===== src/rtl/prbs_pkg.sv =====
// rtl/prbs_pkg.sv - shared types, constants and round-robin helper for the PRBS arbiter
// Purpose: FSM state encoding, default feedback polynomial and the
//          round-robin pick function used by prbs_arbiter.
// Contents: state_t (IDLE, SHIFT, DONE), POLY_DEFAULT, rr_pick().
package prbs_pkg;

   typedef enum logic [1:0] {
      IDLE  = 2'd0,
      SHIFT = 2'd1,
      DONE  = 2'd2
   } state_t;

   localparam logic [8:0] POLY_DEFAULT = 9'h11D;

   // Returns the first set request at or after ptr, wrapping at n.
   // Requests are zero-extended to 16 bits so one function serves every N_REQ.
   function automatic logic [3:0] rr_pick(input logic [15:0] reqs,
                                          input logic [4:0]  ptr,
                                          input logic [4:0]  n);
      logic [3:0] pick;
      logic       found;
      logic [4:0] idx;
      pick  = '0;
      found = 1'b0;
      for (int i = 0; i < 16; i++) begin
         idx = ptr + 5'(i);
         // ptr < n and i < n, so one subtraction is enough to wrap
         if (idx >= n) idx = idx - n;
         if (!found && (5'(i) < n) && reqs[idx[3:0]]) begin
            pick  = idx[3:0];
            found = 1'b1;
         end
      end
      return pick;
   endfunction

endpackage


===== src/rtl/lfsr_core.sv =====
// rtl/lfsr_core.sv - seedable Galois LFSR
// Purpose: right-shifting Galois LFSR; out is the current LSB.
// Ports: clk, arst (sync, active-high, state -> 1), en (advance one step),
//        load (load seed, priority over en), seed [W-1:0],
//        out (state[0]), state [W-1:0] (for zero-state detection).
module lfsr_core #(
   parameter int         W    = 8,
   parameter logic [W-1:0] TAPS = 8'h8E
) (
   input  logic         clk,
   input  logic         arst,
   input  logic         en,
   input  logic         load,
   input  logic [W-1:0] seed,
   output logic         out,
   output logic [W-1:0] state
);

   logic [W-1:0] state_q;

   always_ff @(posedge clk) begin
      if (arst) begin
         state_q <= W'(1);
      end else if (load) begin
         state_q <= seed;
      end else if (en) begin
         state_q <= (state_q >> 1) ^ (state_q[0] ? TAPS : '0);
      end
   end

   assign out   = state_q[0];
   assign state = state_q;

endmodule


===== src/rtl/prbs_arbiter.sv =====
// rtl/prbs_arbiter.sv - round-robin arbiter sharing one Galois LFSR between requesters
// Purpose: grants requesters round-robin, clocks the LFSR WORD times for the
//          winner and delivers the assembled word with a one-cycle ack.
// Ports: clk, arst (sync, active-high), req [N_REQ-1:0], seed_load, seed [W-1:0],
//        ack [N_REQ-1:0] (one-hot pulse), valid, data [WORD-1:0],
//        gnt_id [$clog2(N_REQ)-1:0], busy (SHIFT/DONE),
//        lockup (sticky, only when PRBS_ARB_LOCKUP_EN is defined).
// Option: PRBS_ARB_LOCKUP_EN enables all-zero LFSR recovery and the lockup flag.
module prbs_arbiter
   import prbs_pkg::*;
#(
   parameter int         W     = 8,
   parameter logic [W:0] POLY  = POLY_DEFAULT,
   parameter int         N_REQ = 4,
   parameter int         WORD  = 8
) (
   input  logic                     clk,
   input  logic                     arst,
   input  logic [N_REQ-1:0]         req,
   input  logic                     seed_load,
   input  logic [W-1:0]             seed,
   output logic [N_REQ-1:0]         ack,
   output logic                     valid,
   output logic [WORD-1:0]          data,
   output logic [$clog2(N_REQ)-1:0] gnt_id,
   output logic                     busy
`ifdef PRBS_ARB_LOCKUP_EN
   ,output logic                    lockup
`endif
);

   localparam int IDW = $clog2(N_REQ);
   localparam int CW  = (WORD > 1) ? $clog2(WORD) : 1;
   localparam logic [W-1:0] TAPS = W'(POLY >> 1);

   state_t            st_q;
   logic [IDW-1:0]    ptr_q, id_q, gnt_q;
   logic [CW-1:0]     cnt_q;
   logic [WORD-1:0]   word_q, word_d, data_q;
   logic [N_REQ-1:0]  ack_q;
   logic              valid_q, busy_q;

   logic              lfsr_out;
   logic [W-1:0]      lfsr_state;
   logic              core_en, core_load;
   logic [W-1:0]      core_seed;
   logic [IDW-1:0]    pick;

   assign pick    = IDW'(rr_pick(16'(req), 5'(ptr_q), 5'(N_REQ)));
   assign core_en = (st_q == SHIFT);

`ifdef PRBS_ARB_LOCKUP_EN
   logic fix;
   logic lockup_q;
   // A seed load in IDLE wins over recovery; the seed itself may be nonzero.
   assign fix       = (lfsr_state == '0) &&
                      (((st_q == IDLE) && !seed_load) || (st_q == SHIFT));
   assign core_load = ((st_q == IDLE) && seed_load) || fix;
   assign core_seed = fix ? W'(1) : seed;

   always_ff @(posedge clk) begin
      if (arst) lockup_q <= 1'b0;
      else if (fix) lockup_q <= 1'b1;
   end
   assign lockup = lockup_q;
`else
   logic unused_state;
   assign core_load    = (st_q == IDLE) && seed_load;
   assign core_seed    = seed;
   assign unused_state = ^lfsr_state;
`endif

   lfsr_core #(.W(W), .TAPS(TAPS)) u_lfsr (
      .clk   (clk),
      .arst  (arst),
      .en    (core_en),
      .load  (core_load),
      .seed  (core_seed),
      .out   (lfsr_out),
      .state (lfsr_state)
   );

   // Word bits are captured LSB first; every bit is rewritten each grant.
   always_comb begin
      word_d         = word_q;
      word_d[cnt_q]  = lfsr_out;
   end

   always_ff @(posedge clk) begin
      if (arst) begin
         st_q    <= IDLE;
         ptr_q   <= '0;
         id_q    <= '0;
         gnt_q   <= '0;
         cnt_q   <= '0;
         word_q  <= '0;
         data_q  <= '0;
         ack_q   <= '0;
         valid_q <= 1'b0;
         busy_q  <= 1'b0;
      end else begin
         ack_q   <= '0;
         valid_q <= 1'b0;
         case (st_q)
            IDLE: begin
               if (!seed_load && (|req)) begin
                  id_q   <= pick;
                  cnt_q  <= '0;
                  busy_q <= 1'b1;
                  st_q   <= SHIFT;
               end
            end
            SHIFT: begin
               word_q <= word_d;
               cnt_q  <= cnt_q + CW'(1);
               if (cnt_q == CW'(WORD - 1)) begin
                  // Outputs are registered so they are live during DONE.
                  data_q  <= word_d;
                  gnt_q   <= id_q;
                  ack_q   <= N_REQ'(1) << id_q;
                  valid_q <= 1'b1;
                  st_q    <= DONE;
               end
            end
            DONE: begin
               ptr_q  <= (id_q == IDW'(N_REQ - 1)) ? '0 : id_q + IDW'(1);
               busy_q <= 1'b0;
               st_q   <= IDLE;
            end
            default: st_q <= IDLE;
         endcase
      end
   end

   assign ack    = ack_q;
   assign valid  = valid_q;
   assign data   = data_q;
   assign gnt_id = gnt_q;
   assign busy   = busy_q;

endmodule


===== config.mk =====
export PLATFORM = ihp-sg13g2
export DESIGN_NAME = prbs_arbiter
export DESIGN_NICKNAME = d
export VERILOG_FILES = /design/src/rtl/prbs_pkg.sv /design/src/rtl/lfsr_core.sv /design/src/rtl/prbs_arbiter.sv
export SDC_FILE = /design/constraint.sdc
export NUM_CORES = 1
export LEC_CHECK = 0
export ABC_AREA = 1
export BUFFER_PORTS_ARGS = -buffer_cell sg13g2_buf_4
export CAP_MARGIN = 0
export CORE_ASPECT_RATIO = 0.5
export CORE_MARGIN = 25
export CORE_UTILIZATION = 35
export CTS_CLUSTER_DIAMETER = 30
export DETAILED_ROUTE_END_ITERATION = 6
export SYNTH_ARGS = -nofsm -noshare
export SYNTH_HDL_FRONTEND = slang
export SYNTH_SLANG_ARGS = --single-unit

===== constraint.sdc =====
create_clock -name clk -period 2.04 [get_ports clk]
set_input_delay 0.204 -clock clk [delete_from_list [all_inputs] [get_ports clk]]
set_output_delay 0.204 -clock clk [all_outputs]
set_load 0.02 [all_outputs]

==> run summary, run 1 <==
Slew Viols, Final: 0
Root Buffer: buf_8
DP HPWL: 5.26 mm
Vias in the first global route: 1786
Initial core utilization: 37.6%
Sum Neg Setup Slack: 0 ns
Yosys warnings: 1
CTS tree: done
Status: finished, final reports clean
Final net count: 348
Maximum vdd ir drop: 2950 uV
ANT nets after route: 0
Seq/Total Area, Yosys: 53.0%
Skew-Pair Late Insertion Delay: 0.17 ns
DR iter-0 viols: 62
Layout fillers: 597
Critical Path RT: 2.07 ns
Setup CP Type: register to register
Top achievable clock speed: 833 MHz
Vias per cell: 5.05
Worst setup EP type: register
Primary FF master, synth: dfrbpq_1
# IOs: 31
Cell family contributing the most delay on the critical path: buffers and inverters
Syn Area/Cell: 14.8 sq um
CP startpoint kind: register
Port bufs: 30
Largest area contributor in the netlist: dfrbpq_1
Metal4 routed WL: 48 microns
Via Count: 1672
First drt pass iteration count: 4
Tap cell count: 0
Largest net degree at the start of global routing: 9
Slowest-stage cell, CP: dfrbpq_1
# rows: 18
Antenna violations before repair: 0
Total wire length: 6.51 mm
Post-cts sizing count: 0
Max_cap viols: 0
H-tree Lvls: 3
Register bit count reported by yosys: 40
Metal2 Wirelength: 3.96 mm
Avg WL per Cell: 19.7 microns
Clk sinks: 40
Setup ws final: 0.840 ns
Fin crit share: 58.8%
First-pass GRT wire length: 10.7 mm
Final Hold Viols: 0
GP Congestion: 0.454
Max-fanout violation count: 0
Dpl ws: 0.831 ns
Cells along the critical path: inv_1 > nor2_1 > inv_1 > nor2_2 > inv_1 > nor2_2 > inv_4 > buf_1 > o21ai_1
Number of distinct library cells after synthesis: 19
Routed length on Metal3: 2.51 mm
Num CTS Buffers: 9
Hold Path Class: input port to register
P_leak: 346 nW
WP data arrival: 1.23 ns
# Post-CTS Setup Buffers: 0
Commonest cells in the netlist: nand2_1, dfrbpq_1, nor2_1
Cts hold-fix bufs: 0
Worst slew pin tran: 0.181 ns
Synthesized cell area: 3700 sq um
Final min period: 1.20 ns
Gr ovfl total: 0
GRT Util Overall: 3.85%
Endpoints failing setup: 0
# diodes: 0
Clock Skews: 0.00237 ns
Most common cell in the netlist: nand2_1
Clock slew at reported path FFs: 0.03 ns
Syn Inst Count: 250
Post-route DRC: 0
Die Ht: 123 microns
Layout area overhead: 25.3%
Pwr Density: 385 nW/um^2
Crit Path Max Fanout: 7
Share of cells above drive strength 1: 14.8%
Max-slew headroom: 92.8%
Register area: 1960 sq um
Multi-input gate area: 1480 sq um
Clock Tree Buf Depth: 2
CP max stage delay: 0.23 ns
Die width: 195 microns
Area share of the largest cell type after synthesis: 53.0%
Core area: 9830 sq um
Buf+Inv Stages, Crit Path: 5
Largest cells by area after synthesis: dfrbpq_1, nand2_1, o21ai_1
RSZ-0062 raised after global routing: no
Die Area: 24000 sq um
CP dominant cell by count: inv_1
-- layout make-up --
type	instances	share of cell area [%]
Clock buffer	9	4.58
Inverter	32	4.19
Multi-Input combinational cell	172	32.0
Sequential cell	40	42.3
Tie cell	40	6.26
Timing Repair Buffer	38	10.6
-- final timing paths --
check	from	to	slack (ns)	cells after the start
max reg2reg	cnt_q[2]	data[4]	0.84	9
min	arst	u_lfsr.state[5]	0.18	2
max	cnt_q[2]	data[4]	0.84	9
min reg2reg	data[1]	data[1]	0.29	2
-- per-stage QoR --
step / utilization, % / instances / area, sq um / hold WS (ns) / total power [mW]
floorplan: - / 289 / 3980 / 0.287 / 1.22
global placement: 45.0 / 322 / 4420 / 0.283 / 1.26
detailed placement: 45.0 / 322 / 4420 / 0.289 / 1.27
CTS: 47.1 / 331 / 4630 / 0.178 / 1.80
global route: 47.1 / 331 / 4630 / 0.174 / 1.86
finish: 47.1 / 331 / 4630 / 0.184 / 1.79
-- report_power, final --
part	switching (mW)	internal, mW
registers	0.0199	1.11
logic	0.0809	0.0529
clock network	0.202	0.323
total	0.302	1.48
-- cell families after synthesis --
| kind of cell | synth area share [%] |
|---|---|
| simple gates | 22.0 |
| compound gates | 15.8 |
| flops | 53.0 |
| buf+inv | 6.72 |
| xor+xnor | 2.35 |
| other cells | 0.196 |
-- metal layers --
| layer | vias to the layer above | share of wire, % | GRT usage, % |
|---|---|---|---|
| Metal1 | 965 | - | - |
| Metal2 | 695 | 61 | 10.5 |
| Metal3 | 12 | 39 | 5.45 |
| Metal4 | 0 | 0.74 | 0 |
| Metal5 | - | 0 | 0 |
-- flip-flops by register name, indices dropped and copies added, names as in the netlist --
name and cells:
ack 4, busy 1, cnt_q 3, data 8
gnt_id 2, id_q 2, ptr_q 2, st_q 2
u_lfsr.state 8, valid 1, word_q 7
-- cell usage in the layout, fill, tap and decap left out --
cell type  netlist  routed
a21oi_1         26      26
a221oi_1         4       4
buf_1            3       8
buf_4            0      30
buf_8            1       9
dfrbpq_1        40      40
inv_1           27      27
inv_2            2       2
inv_4            3       3
nand2_1         43      43
nand3_1         11      11
nor2_1          34      34
nor2_2           5       5
nor2b_1          6       6
nor3_1           5       5
o21ai_1         32      32
tiehi            1      40
xnor2_1          5       5
xor2_1           1       1
Note: power is estimated with default switching activity, not from simulation.
==> run 2: changes to the inputs <==
==> constraint.sdc (replaced) <==
create_clock -name clk -period 1.2 [get_ports clk]
set_input_delay 0.12 -clock clk [delete_from_list [all_inputs] [get_ports clk]]
set_output_delay 0.12 -clock clk [all_outputs]
set_load 0.02 [all_outputs]
==> run summary, run 2 (synthesis gave the netlist of run 1 again) <==
Max-slew headroom: 93.6% (+0.87 points)
P_leak: 344 nW (-0.50%)
Cts hold-fix bufs: 0 (unchanged)
Worst reg2reg setup slack: 0.13 ns (-0.71 ns)
Die Area: 24000 sq um (unchanged)
Worst setup EP type: register
Cells along the critical path: buf_1 > nand2_1 > inv_1 > nor2_1 > nor2_1 > nor2_1 > nand2_1 > nand3_1 > nand2_1 > a21oi_1
Cell family contributing the most delay on the critical path: simple AND/OR/NAND/NOR gates
# rows: 18 (unchanged)
Metal4 routed WL: 219 microns (+360%)
Pwr Density: 644 nW/um^2 (+67%)
Initial core utilization: 37.6% (unchanged)
# IOs: 31 (unchanged)
Max_cap viols: 0 (unchanged)
Slew Viols, Final: 0 (unchanged)
RSZ-0062 raised after global routing: no
Top Layer Used: Metal4
Slowest-stage cell, CP: dfrbpq_2
Top achievable clock speed: 937 MHz (+12%)
Port bufs: 30 (unchanged)
Final Hold Viols: 0 (unchanged)
Die width: 195 microns (unchanged)
Endpoints failing setup: 0 (unchanged)
Fin util: 47.7% (+0.57 points)
Critical Path RT: 1.25 ns (-0.82 ns)
Via Count: 1759 (+5.2%)
Vias in the first global route: 1770 (-0.90%)
Root Buffer: buf_8
Max-fanout violation count: 0 (unchanged)
Final net count: 354 (+1.7%)
Largest net degree at the start of global routing: 9 (unchanged)
GRT Util Overall: 3.80% (-0.052 points)
Clk sinks: 40 (unchanged)
CP startpoint kind: register
Metal2 Wirelength: 3.68 mm (-7.0%)
DR iter-0 viols: 87 (+40%)
Setup ws final: 0.132 ns (-0.708 ns)
Final min period: 1.07 ns (-0.132 ns)
Total wire length: 6.42 mm (-1.4%)
Post-route DRC: 0 (unchanged)
Layout area overhead: 26.8%
Gr ovfl total: 0 (unchanged)
Maximum vdd ir drop: 14900 uV (+410%)
Placed Instances: 327 (+1.6%)
CP max stage delay: 0.24 ns (about the same)
H-tree Lvls: 3 (unchanged)
WP data arrival: 1.11 ns (-0.12 ns)
Die Ht: 123 microns (unchanged)
GP Congestion: 0.455 (+0.20%)
Buf+Inv Stages, Crit Path: 2 (-3)
Clock slew at reported path FFs: 0.03 ns (about the same)
Antenna violations before repair: 0 (unchanged)
Status: finished, final reports clean
Setup CP Type: register to register
Clock Tree Buf Depth: 2 (unchanged)
Vias per cell: 5.22 (+3.3%)
Core area: 9830 sq um (unchanged)
Most common cell after layout, fill and taps aside: nand2_1
ANT nets after route: 0 (unchanged)
Non-filler cells, final: 337 (+1.8%)
# diodes: 0 (unchanged)
Fin crit share: 89.0% (+30 points)
CTS tree: done
Sum Neg Setup Slack: 0 ns (unchanged)
Num CTS Buffers: 9 (unchanged)
Avg WL per Cell: 19.1 microns (-3.2%)
Crit Path Max Fanout: 8 (+1)
Worst hold slack: 0.101 ns (-0.0829 ns)
First-pass GRT wire length: 10.6 mm (-1.5%)
Layout fillers: 594 (-0.50%)
Dpl ws: 0.0799 ns (-0.751 ns)
DP HPWL: 5.27 mm (+0.17%)
Share of cells above drive strength 1: 16.3% (+1.5 points)
Skew-Pair Late Insertion Delay: 0.17 ns (about the same)
Most frequent cells in the layout: nand2_1, tiehi, dfrbpq_1
Clock Skews: 0.00250 ns (+0.000126 ns)
Hold Path Class: input port to register
First drt pass iteration count: 4 (unchanged)
Routed length on Metal3: 2.52 mm (+0.52%)
Worst slew pin tran: 0.159 ns (-0.0217 ns)
Tap cell count: 0 (unchanged)
[run 2: per-stage QoR]
step           area [sq um]  power (mW)
4_1_cts                4670        3.03
5_1_grt                4690        3.12
3_5_place_dp           4460        2.16
3_3_place_gp           4460        2.15
2_1_floorplan          3980        2.08
6_report               4690        3.02
[run 2: final timing paths]
| check | from | cells after the start | to |
|---|---|---|---|
| setup reg to reg | ptr_q[0] | 10 | id_q[0] |
| setup / recovery | ptr_q[0] | 10 | id_q[0] |
| hold reg to reg | data[6] | 2 | data[6] |
| hold / removal | arst | 2 | st_q[0] |
[run 2: repair_timing]
action	in CTS	in global routing
setup endpoints to repair	0	5
resized for setup	0	6
setup buffers	0	1
[run 2: layout make-up]
| type | count | area (sq um) | share of cell area [%] |
|---|---|---|---|
| inverter | 32 | 196 | 4.18 |
| multi-input combinational | 172 | 1490 | 31.7 |
| clock buffer | 9 | 212 | 4.53 |
| sequential | 40 | 1970 | 41.9 |
| timing repair buffer | 44 | 537 | 11.5 |
| tie | 40 | 290 | 6.19 |
[run 2: per-layer routing]
layer	global-route usage [%]	vias to the layer above
Metal1	-	983
Metal2	9.92	737
Metal3	5.66	39
Metal4	0.109	0
Metal5	0	-
[run 2: power breakdown]
part | switching, mW | internal, mW
combinational | 0.138 | 0.0937
clock | 0.324 | 0.549
sequential | 0.0303 | 1.88
==> run 3: changes to the inputs <==
--- a/config.mk
+++ b/config.mk
@@ -13,6 +13,7 @@
 export CORE_UTILIZATION = 35
 export CTS_CLUSTER_DIAMETER = 30
 export DETAILED_ROUTE_END_ITERATION = 6
+export PLACE_DENSITY = 0.5
 export SYNTH_ARGS = -nofsm -noshare
 export SYNTH_HDL_FRONTEND = slang
 export SYNTH_SLANG_ARGS = --single-unit
==> run summary, run 3 (synthesis gave the netlist of run 1 again) <==
Status: finished, final reports clean
Via Count: 1731 (-1.6%)
WP data arrival: 1.10 ns (about the same)
Total wire length: 6.88 mm (+7.1%)
CTS tree: done
Sum Neg Setup Slack: 0 ns (unchanged)
Pwr Density: 646 nW/um^2 (+0.35%)
Power after layout: 3.04 mW (+0.70%)
Top achievable clock speed: 946 MHz (+1.0%)
Root Buffer: buf_8
Max-slew headroom: 91.5% (-2.2 points)
Die Ht: 123 microns (unchanged)
Avg WL per Cell: 20.4 microns (+7.1%)
Die width: 195 microns (unchanged)
Placed Instances: 326 (-0.31%)
Slew Viols, Final: 0 (unchanged)
# diodes: 0 (unchanged)
GP Congestion: 0.462 (+1.6%)
Final min period: 1.06 ns (-0.0110 ns)
GRT Util Overall: 4.11% (+0.31 points)
Share of cells above drive strength 1: 16.3% (unchanged)
First drt pass iteration count: 4 (unchanged)
DP HPWL: 5.62 mm (+6.7%)
Layout area overhead: 27.2%
Most common cell after layout, fill and taps aside: nand2_1
Num CTS Buffers: 9 (unchanged)
Gr ovfl total: 0 (unchanged)
Clock Tree Buf Depth: 2 (unchanged)
Non-filler cells, final: 337 (unchanged)
First-pass GRT wire length: 11.4 mm (+7.5%)
Vias in the first global route: 1898 (+7.2%)
Die Area: 24000 sq um (unchanged)
Final Hold Viols: 0 (unchanged)
Largest net degree at the start of global routing: 9 (unchanged)
Multi-input gate area: 1490 sq um (+0.24%)
H-tree Lvls: 3 (unchanged)
Worst setup EP type: register
Setup CP Type: register to register
Fin util: 47.9% (+0.17 points)
Skew-Pair Late Insertion Delay: 0.17 ns (about the same)
Worst slew pin tran: 0.214 ns (+0.0546 ns)
Clk sinks: 40 (unchanged)
Cts hold-fix bufs: 0 (unchanged)
Finished Cell Area: 4710 sq um (+0.35%)
Critical Path RT: 1.24 ns (about the same)
DR iter-0 viols: 53 (-39%)
Max-fanout violation count: 0 (unchanged)
Clock Skews: 0.00176 ns (-0.000734 ns)
Most frequent cells in the layout: nand2_1, tiehi, dfrbpq_1
RSZ-0062 raised after global routing: no
Register area: 1960 sq um (-0.28%)
Final net count: 354 (unchanged)
ANT nets after route: 0 (unchanged)
Max_cap viols: 0 (unchanged)
Initial core utilization: 37.6% (unchanged)
Maximum vdd ir drop: 3670 uV (-75%)
Post-route DRC: 0 (unchanged)
Antenna violations before repair: 0 (unchanged)
Area after DPL: 4460 sq um (about the same)
Layout fillers: 588 (-1.0%)
Clock slew at reported path FFs: 0.03 ns (about the same)
Crit Path Max Fanout: 8 (unchanged)
Vias per cell: 5.14 (-1.6%)
Core area: 9830 sq um (unchanged)
Hold Path Class: input port to register
P_leak: 345 nW (about the same)
Port bufs: 30 (unchanged)
Tap cell count: 0 (unchanged)
CP startpoint kind: register
Fin crit share: 88.1% (-0.92 points)
Endpoints failing setup: 0 (unchanged)
# rows: 18 (unchanged)
# IOs: 31 (unchanged)
[run 3: changes by cell type in the layout (fill, tap and decap cells not counted), moves of 2 or more]
cell / change
buf_1: -3
dfrbpq_1: +3
buf_2: +2
dfrbpq_2: -3
[run 3: path summary, 6_finish.rpt]
path	start	to	slack, ns	cells after the start
worst max-delay path	st_q[1]	word_q[4]	0.14	6
worst min-delay path	arst	busy	0.12	2
worst max register to register	st_q[1]	word_q[4]	0.14	6
worst min register to register	data[3]	data[3]	0.29	2
[run 3: repair_timing]
action / in CTS / in global routing
setup buffers: 0 / 2
gates resized for setup: 0 / 5
endpoints found under the setup margin: 0 / 7
[run 3: metrics by stage]
stage / hold slack (ns) / setup WS, ns
after floorplan: 0.203 / 0.325
after global placement: 0.282 / 0.142
after detailed placement: 0.289 / 0.104
after CTS: 0.108 / 0.0928
after global routing: 0.110 / 0.00805
final: 0.115 / 0.143
[run 3: cell type report]
| type | instances | share of cell area [%] |
|---|---|---|
| Tie cell | 40 | 6.17 |
| Sequential cell | 40 | 41.7 |
| Clock buffer | 9 | 4.51 |
| Multi-Input combinational cell | 172 | 31.7 |
| Inverter | 32 | 4.12 |
| Timing Repair Buffer | 44 | 11.8 |
[run 3: worst max-delay path: stages (launching register included)]
cell      delay, ns
dfrbpq_1       0.22
nor2_2         0.09
buf_2          0.14
buf_1          0.16
buf_1          0.17
o21ai_1        0.08
a21oi_1        0.07
[run 3: per-layer routing]
metal	track usage [%]	routed length, microns	up-vias	share of wire (%)
Metal2	8.87	3350	740	49
Metal3	7.66	3490	10	51
Metal5	0	0	-	0
Metal1	-	-	981	-
Metal4	0	33	0	0.48
[run 3: where the power goes]
group | total [mW] | switching, mW | internal (mW)
registers | 1.91 | 0.0314 | 1.88
clock network | 0.890 | 0.340 | 0.550
logic | 0.237 | 0.143 | 0.0943
total | 3.04 | 0.514 | 2.53
